<file path="config.mk">
export PLATFORM = asap7
export DESIGN_NAME = muladd8_top
export DESIGN_NICKNAME = d
export VERILOG_FILES = /design/src/rtl/muladd8_top.sv
export SDC_FILE = /design/constraint.sdc
export NUM_CORES = 1
export LEC_CHECK = 0
export BUFFER_PORTS_ARGS = -buffer_cell BUFx2_ASAP7_75t_R
export CAP_MARGIN = 20
export CORE_MARGIN = 1
export CORE_UTILIZATION = 40
export CORNER = WC
export DETAILED_ROUTE_END_ITERATION = 6
export GPL_TIMING_DRIVEN = 0
export SLEW_MARGIN = 20
export SYNTH_ARGS = -nofsm -noshare
export SYNTH_HDL_FRONTEND = slang
export SYNTH_SLANG_ARGS = --single-unit
</file>
<file path="constraint.sdc">
# times in ps, capacitances in fF
create_clock -name clk -period 810 [get_ports clk]
set_input_delay 40.5 -clock clk [delete_from_list [all_inputs] [get_ports clk]]
set_output_delay 40.5 -clock clk [all_outputs]
set_load 1 [all_outputs]
</file>
<file path="src/rtl/muladd8_top.sv">
// muladd8_top: sequential shift-add reconstruction of a dividend Y = Q*B + R with a validity flag
module muladd8_top #(
  parameter int W = 8
) (
  input  logic           clk,
  input  logic           rst,
  input  logic           start,
  input  logic [W-1:0]   Q,
  input  logic [W-1:0]   B,
  input  logic [W-1:0]   R,
  output logic           busy,
  output logic           done,
  output logic           err,
  output logic [2*W-1:0] Y,
  output logic [W-1:0]   A
);
  localparam int CW = $clog2(W);
  typedef enum logic [1:0] {IDLE, CALC, DONE} state_t;
  state_t state_q, state_d;
  logic [W-1:0] q_q, q_d, b_q, b_d, r_q, r_d;
  logic [2*W-1:0] acc_q, acc_d, y_q, y_d, add;
  logic [CW-1:0] cnt_q, cnt_d;
  logic err_q, err_d, last;
  assign add = q_q[cnt_q] ? {{W{1'b0}}, b_q} << cnt_q : '0;
  assign last = cnt_q == CW'(W - 1);
  always_comb begin
    state_d = state_q;
    q_d = q_q;
    b_d = b_q;
    r_d = r_q;
    acc_d = acc_q;
    cnt_d = cnt_q;
    y_d = y_q;
    err_d = err_q;
    case (state_q)
      IDLE: if (start) begin
        state_d = CALC;
        q_d = Q;
        b_d = B;
        r_d = R;
        acc_d = {{W{1'b0}}, R};
        cnt_d = '0;
      end
      CALC: begin
        acc_d = acc_q + add;
        cnt_d = cnt_q + CW'(1);
        state_d = last ? DONE : CALC;
        y_d = last ? acc_d : y_q;
        err_d = last ? (b_q == '0 || r_q >= b_q || |acc_d[2*W-1:W]) : err_q;
      end
      default: state_d = IDLE;
    endcase
  end
  always_ff @(posedge clk) begin
    if (rst) begin
      state_q <= IDLE;
      q_q <= '0;
      b_q <= '0;
      r_q <= '0;
      acc_q <= '0;
      cnt_q <= '0;
      y_q <= '0;
      err_q <= 1'b0;
    end else begin
      state_q <= state_d;
      q_q <= q_d;
      b_q <= b_d;
      r_q <= r_d;
      acc_q <= acc_d;
      cnt_q <= cnt_d;
      y_q <= y_d;
      err_q <= err_d;
    end
  end
  assign busy = state_q != IDLE;
  assign done = state_q == DONE;
  assign err = err_q;
  assign Y = y_q;
  assign A = y_q[W-1:0];
endmodule

</file>
Word-level counts from Yosys, hierarchy flattened

Cells that the tools add are included.

Reductions and logical operators: 10
Muxes and demuxes: 10
Magnitude comparators: 2
$add $sub $neg: 2
Equality and inequality tests: 4
Shift operators: 1

Operator list:

| kind                | count |
|---|---|
| $mux 16             | 2 |
| $pmux 16 s2         | 1 |
| $add 16x16->16      | 1 |
| $shl 8x3->16        | 1 |
| $ge 8x8->1          | 1 |
| $logic_not 8->1     | 1 |
| $reduce_or 8->1     | 1 |
| $pmux 3 s2          | 1 |
| $reduce_and 2->1    | 3 |
| $lt 3x4->1 const B  | 1 |
| $mux 2              | 2 |
| $pmux 2 s2          | 1 |
| $reduce_bool 2->1   | 2 |
| $add 3x1->3 const B | 1 |
| $bmux 1 s3          | 1 |
| $eq 3x3->1 const B  | 1 |
| $mux 3              | 1 |
| $eq 2x1->1 const B  | 1 |
| $eq 2x2->1 const B  | 1 |
| $logic_not 2->1     | 1 |
| $logic_or 1x1->1    | 2 |
| $ne 2x2->1 const B  | 1 |
| $mux 1              | 1 |

Register bits after elaboration: 62
Input bits: 27
Word-level logic and storage cells: 37

Longest topological paths before layout

Gate-level depths: netlist (run 1).

Depth after elaboration: 6
Depth in mapped cells: 13

Worst setup path before layout (run 1)

OpenSTA, ideal clock, no wires.

Kind: register -> register
Start: register cnt_q[2]
End: register err_q (netlist: err)
Arrival: 674.1 ps
Path slack: 126.8 ps
Period minus slack after synthesis: 683.2 ps
Path buffers: 1
Stages on the path, launching flop included: 13
Library setup time: 9.2 ps
Cells stage by stage: DFFHQNx1 AND2x2 OA211x2 BUFx6f AO32x1 NOR2x1 XNOR2x2 OR4x1 OA21x2 XNOR2x1 OR3x1 OR5x1 OA21x2

Word-level cells in the longest chain between the ends: 6
Elaborated cells between the ends (all ways): 9
Classes of those cells: 1 x add/sub; 1 x eq/ne; 1 x shift; 3 x mux; 3 x reduce/logical

Ends and longest elaborated chain:

| item                         | line | source |
|---|---|---|
| start: declaration           | 22   | `logic [CW-1:0] cnt_q, cnt_d;` |
| start signal: assignment     | 70   | `cnt_q <= cnt_d;` |
| $bmux 1 s3                   | 24   | `assign add = q_q[cnt_q] ? {{W{1'b0}}, b_q} << cnt_q : '0;` |
| $mux 1 (implied by the code) | 24   |  |
| $mux 16                      | 24   |  |
| $add 16x16->16               | 45   | `acc_d = acc_q + add;` |
| $reduce_or 8->1              | 49   | `err_d = last ? (b_q == '0 \|\| r_q >= b_q \|\| \|acc_d[2*W-1:W]) : err_q;` |
| $logic_or 1x1->1             | 49   |  |
| end signal: assignment       | 72   | `err_q <= err_d;` |
| end: declaration             | 23   | `logic err_q, err_d, last;` |

Parallel ways exist; a longest one is shown, timed or not. The select of a mux whose other input is x is not followed.
A chain may end at the register's enable or synchronous reset.

Worst setup path in the final report (run 1)

Start: register cnt_q[1]
End: register err_q (netlist: err)

Same word-level chain as after synthesis.

==> flow_summary.json, run 1 <==
{
  "multiInputGateArea_um2": 41.4,
  "layout-drive-gt1-share_pct": 50.9,
  "drt-wirelength-per-cell_um": 2.07,
  "cts_root_buf": "BUFx4",
  "clock_latency_ps": 95,
  "fillCellCount": 859,
  "min_from": "rst",
  "synth_cells": 575,
  "peakVddDrop_mv": 0.827,
  "clock_path_buffers": 2,
  "yosysTopAreaCellShare_pct": 26.6,
  "path_buf_inv": 1,
  "min_path_type": "in2reg",
  "setup_violations": 0,
  "grt_overflow": 0,
  "crit_path_cell_trace": "AND2x2, OA211x2, BUFx6f, AO32x1, OR3x1, AND2x4, OR4x1, OA21x2, XNOR2x1, OR3x1, OR5x1, OA21x2",
  "yosysWarningCount": 1,
  "final_nets": 666,
  "synth_area_um2": 68.1,
  "hpwl_um": 1210,
  "crit_fanout": 10,
  "yosys-top-cells-area": "DFFHQNx1, OA211x2, BUFx2, NAND2x1, OA21x2",
  "cts_resized": 0,
  "ys_seq_area_share_pct": 26.6,
  "dp_cells": 723,
  "slowest_stage": "DFFHQNx1",
  "ys.flop_type": "DFFHQNx1",
  "holdPathStages": 3,
  "worst_setup_path_end_kind": "flop",
  "die_y_um": 15.0,
  "die-width_um": 15.0,
  "total_power_uw": 192,
  "slowest_delay_ps": 110,
  "syn_to_final_growth_pct": 12.7,
  "fin_cells": 740,
  "place_congestion": 0.593,
  "cts_setup_buffers": 0,
  "cts_inserted_buffers": 9,
  "io_pins": 54,
  "grt_pass1_vias": 4859,
  "status": "complete, no violations",
  "drtAntennaViolNets": 0,
  "cts_tree": "done",
  "die_area_um2": 226,
  "drt-total-wl_um": 1530,
  "min_to": "cnt_q[2]",
  "r2r_cells": 12,
  "hold_viol_final": 0,
  "num_rows": 48,
  "port_buffers": 52,
  "maxCapViolCount": 0,
  "grt_setup_unrepaired": "no",
  "fin_tns_setup_ps": 0,
  "vias": 5232,
  "drc": 0,
  "crit_type": "reg2reg",
  "async_reset_ff_share_pct": 0,
  "worstReg2RegStart": "cnt_q[1]",
  "core_area_um2": 169,
  "track_usage_pct": 8.34,
  "initial_core_util_pct": 40.4,
  "fin_crit_sh_pct": 90.8,
  "syn_nets": 602,
  "path_clk_slew_ps": 35,
  "finalMaxSlewViolations": 0,
  "cts.sinks": 62,
  "grt_max_degree": 13,
  "critPathTopFamily": "simple AND/OR/NAND/NOR gates",
  "worst_slew_pin_slew_ps": 118,
  "drt-initial-drc-count": 81,
  "cp-start-kind": "flop",
  "avgSynthCellArea_um2": 0.118,
  "p_leak_uw": 1.05,
  "regToRegSetupSlack_ps": 74,
  "yosys.cell_count.top_type": "BUFx2",
  "postPlaceCellArea_um2": 74.7,
  "arrival_ps": 827,
  "max_freq_ghz": 1.36,
  "antenna_cells": 0,
  "seq_area_um2": 18.1,
  "yosysTopAreaCell": "DFFHQNx1",
  "via_per_inst": 7.07,
  "grt_pass1_wl_um": 2380,
  "rr_endpoint": "err",
  "pwr_density_cell_mw_per_mm2": 2500,
  "ys_top_cells_by_count": "BUFx2, DFFHQNx1, NAND2x1, INVx1, OA211x2",
  "skew_ps": 7.16,
  "design_area_um2": 76.8,
  "synth.distinct_cells": 40,
  "ys_seq_elements": 62,
  "relSlewSlack_pct": 63.2,
  "min_period_ps": 736,
  "h-tree-depth": 3,
  "cp.required_ps": 901,
  "drt-pass1-iter-count": 4
}
==> where the power goes <==
part / switching [µW] / internal (µW)
clock: 30.0 / 32.0
combinational: 25.1 / 24.7
sequential: 3.69 / 75.6
total: 58.8 / 132
==> placed cells by master, fill, tap and decap left out, types with 11 or more instances in the layout <==
master	instances
AND2x2	28
AO21x1	21
AO32x1	15
AOI21x1	12
BUFx2	130
DFFHQNx1	62
INVx1	56
MAJx2	12
NAND2x1	59
NOR2x1	21
OA211x2	56
OA21x2	31
OAI21x1	11
OR2x2	11
OR3x1	17
XNOR2x2	19
==> routing by layer <==
layer | wire (µm) | share of wire (%) | vias up | GRT usage, %
M7 | 0 | 0 | - | 0
M1 | - | - | 2077 | -
M4 | 146 | 9.5 | 43 | 3.11
M2 | 608 | 40 | 2817 | 18.5
M5 | 46 | 3.0 | 2 | 2.50
M3 | 726 | 47 | 293 | 16.5
M6 | 0 | 0 | 0 | 0
==> tightest hold or removal path: stages <==
cell	delay, ps
BUFx2	19
BUFx2	49
AOI21x1	21
==> worst max-delay path by stage <==
stage / startpoint / to / slack, ps / depth (start not counted)
6_report: cnt_q[1] / err / 74 / 12
5_1_grt: cnt_q[0] / err / 54 / 13
4_1_cts: cnt_q[1] / err / 76 / 12
3_5_place_dp: cnt_q[1] / err / 85 / 12
3_3_place_gp: cnt_q[1] / err / 88 / 12
2_1_floorplan: cnt_q[2] / err / 127 / 12
==> flip-flops by register name (all words and copies together) (netlist names) <==
register	cells
r_q	8
b_q	8
state_q	2
cnt_q	3
err	1
acc_q	16
q_q	8
Y	16
==> logic make-up (layout without fill, tap and decap cells) <==
logic type,count (synthesis),in the layout,share of synthesized area (%)
XOR/XNOR,23,23,5.46
AO/OA/AOI/OAI,173,173,30.3
buffers and inverters,138,207,12.6
AND/OR/NAND/NOR,167,167,22.8
flip-flops,62,62,26.6
adder cells (fa/ha/maj),12,12,2.31
==> layout make-up <==
type,instances,area share [%]
Multi-Input combinational cell,375,54.0
Clock buffer,11,2.03
Clock inverter,5,0.589
Sequential cell,62,23.6
Buffer,81,7.88
Inverter,57,3.29
Tap cell,96,3.65
Timing Repair Buffer,53,5.03
==> per-stage QoR <==
| step | hold WS [ps] | setup WS [ps] | util [%] |
|---|---|---|---|
| after floorplan | 80.6 | 127 | - |
| after global routing | 11.9 | 53.9 | 45.5 |
| after CTS | 11.6 | 76.4 | 45.5 |
| after detailed placement | 97.5 | 84.5 | 44.3 |
| final | 14.0 | 74.2 | 45.5 |
| after global placement | 98.3 | 87.8 | 44.3 |
==> repair_timing <==
| item | CTS | global route |
|---|---|---|
| hold buffers | 1 | 0 |
| endpoints found under the hold margin | 7 | 0 |
| setup endpoints to repair | 0 | 0 |
Power figures use the tool's default switching activity.
==> run 2, diff against run 1 <==
--- a/config.mk
+++ b/config.mk
@@ -8,10 +8,11 @@
 export BUFFER_PORTS_ARGS = -buffer_cell BUFx2_ASAP7_75t_R
 export CAP_MARGIN = 20
 export CORE_MARGIN = 1
-export CORE_UTILIZATION = 40
+export CORE_UTILIZATION = 52
 export CORNER = WC
 export DETAILED_ROUTE_END_ITERATION = 6
 export GPL_TIMING_DRIVEN = 0
+export PLACE_DENSITY = 0.73
 export SLEW_MARGIN = 20
 export SYNTH_ARGS = -nofsm -noshare
 export SYNTH_HDL_FRONTEND = slang
==> run 2 against run 1 <==
Net effect: combinational power hardly changed; final area fell by 0.87%; final cell count decreased by 1.6%; sequential power about the same; non-clock buffer count unchanged; flip-flop and latch count stayed put; critical path type unchanged.
==> flow_summary.json, run 2 (synthesis gave the netlist of run 1 again) <==
{
  "path_buf_inv": 1,
  "fin_tns_setup_ps": 0,
  "vias": 5193,
  "h-tree-depth": 3,
  "dp_cells": 711,
  "critPathTopFamily": "simple AND/OR/NAND/NOR gates",
  "num_rows": 42,
  "wl_m2_um": 548,
  "path_clk_slew_ps": 33,
  "grt_setup_unrepaired": "no",
  "grt_max_degree": 11,
  "clock_path_buffers": 2,
  "worst_setup_path_end_kind": "flop",
  "die-width_um": 13.4,
  "mostFrequentLayoutCell": "BUFx2",
  "min_period_ps": 728,
  "relSlewSlack_pct": 64.4,
  "cp_common_cell": "OA21x2",
  "io_pins": 54,
  "arrival_ps": 816,
  "antenna_cells": 0,
  "drtAntennaViolNets": 0,
  "maxCapViolCount": 0,
  "port_buffers": 52,
  "drt-total-wl_um": 1440,
  "clock_latency_ps": 91,
  "cts_inserted_buffers": 9,
  "fin_cells": 728,
  "grt_pass1_wl_um": 2300,
  "syn_to_final_growth_pct": 11.8,
  "slowest_stage": "DFFHQNx1",
  "drt-pass1-iter-count": 6,
  "setup_violations": 0,
  "peakVddDrop_mv": 0.842,
  "cts.sinks": 62,
  "worst_slew_pin_slew_ps": 114,
  "slowest_delay_ps": 108,
  "drc": 0,
  "die_y_um": 13.4,
  "skew_ps": 6.19,
  "cts_tree": "done",
  "p_leak_uw": 1.04,
  "hold_viol_final": 0,
  "min_path_type": "in2reg",
  "hpwl_um": 1140,
  "crit_fanout": 10,
  "finalMaxSlewViolations": 0,
  "final_cell_mix": "BUFx2, DFFHQNx1, NAND2x1",
  "layout-drive-gt1-share_pct": 50.9,
  "cts_resized": 0,
  "cts_root_buf": "BUFx4",
  "status": "complete, no violations",
  "grt_overflow": 0,
  "place_congestion": 0.591,
  "core_area_um2": 129,
  "drt-wirelength-per-cell_um": 1.97,
  "cp-start-kind": "flop",
  "utilization_pct": 58.9,
  "wl_m3_um": 717,
  "fin_crit_sh_pct": 89.9,
  "track_usage_pct": 10.0,
  "initial_core_util_pct": 52.7,
  "crit_type": "reg2reg",
  "grt_pass1_vias": 4764,
  "via_per_inst": 7.13,
  "m4RoutedLength_um": 136,
  "die_area_um2": 181,
  "max_freq_ghz": 1.37,
  "cp.required_ps": 898,
  "drt-initial-drc-count": 117,
  "pwr_density_cell_mw_per_mm2": 2400,
  "final_nets": 666,
  "crit_path_cell_trace": "AND2x2, OA211x2, BUFx6f, AO32x1, NOR2x1, XNOR2x2, OR4x1, OA21x2, XNOR2x1, OR3x1, OR5x1, OA21x2"
}
[run 2: cell count changes in the layout (fill, tap and decap cells not counted)]
cell | before | now
BUFx4f | 1 | 4
INVx5 | 3 | 0
BUFx24 | 1 | 0
BUFx2 | 130 | 131
[run 2: area by class of cell]
type,instances,area [µm²]
Buffer,81,6.05
Clock buffer,14,1.55
Clock inverter,2,0.146
Fill cell,725,53.1
Inverter,57,2.52
Multi-Input combinational cell,375,41.4
Sequential cell,62,18.1
Tap cell,84,2.45
Timing Repair Buffer,53,3.86
[run 2: final timing paths]
check,startpoint,endpoint,slack [ps],cells after the start
worst max-delay path,cnt_q[1],err,82,12
worst min register to register,acc_q[2],acc_q[2],105,2
worst min-delay path,rst,state_q[0],18,3
worst max register to register,cnt_q[1],err,82,12
[run 2: what timing repair did]
item | 4_1_cts | 5_1_grt
endpoints found under the setup margin | 0 | 0
endpoints found under the hold margin | 2 | 0
hold buffers | 1 | 0
setup buffers | 0 | 0
[run 2: report_power, final]
part           switching, µW  internal [µW]  total, µW
logic                   24.8           24.7       50.4
registers               3.67           75.8       79.6
clock network           26.4           26.6       53.0
total                   54.9            127        183
[run 2: layer usage]
layer	up-vias	track usage, %	part of all wire (%)
M6	0	0	0
M7	-	0	0
M2	2804	22.5	38
M1	2076	-	-
M3	275	20.9	50
M5	0	2.60	2.2
M4	38	2.42	9.5
[run 2: metrics by stage]
stage	hold slack, ps	power (µW)	setup WS (ps)	instance area, µm²
global route	17.2	189	59.5	76.1
global placement	96.5	132	93.6	74.3
floorplan	80.6	125	127	68.1
detailed placement	97.0	132	89.8	74.3
finish	18.0	183	81.7	76.1
CTS	17.2	183	83.9	76.1
[run 2: worst min-delay path: stages]
cell and delay (ps):
BUFx2 19, BUFx2 50, AOI21x1 22
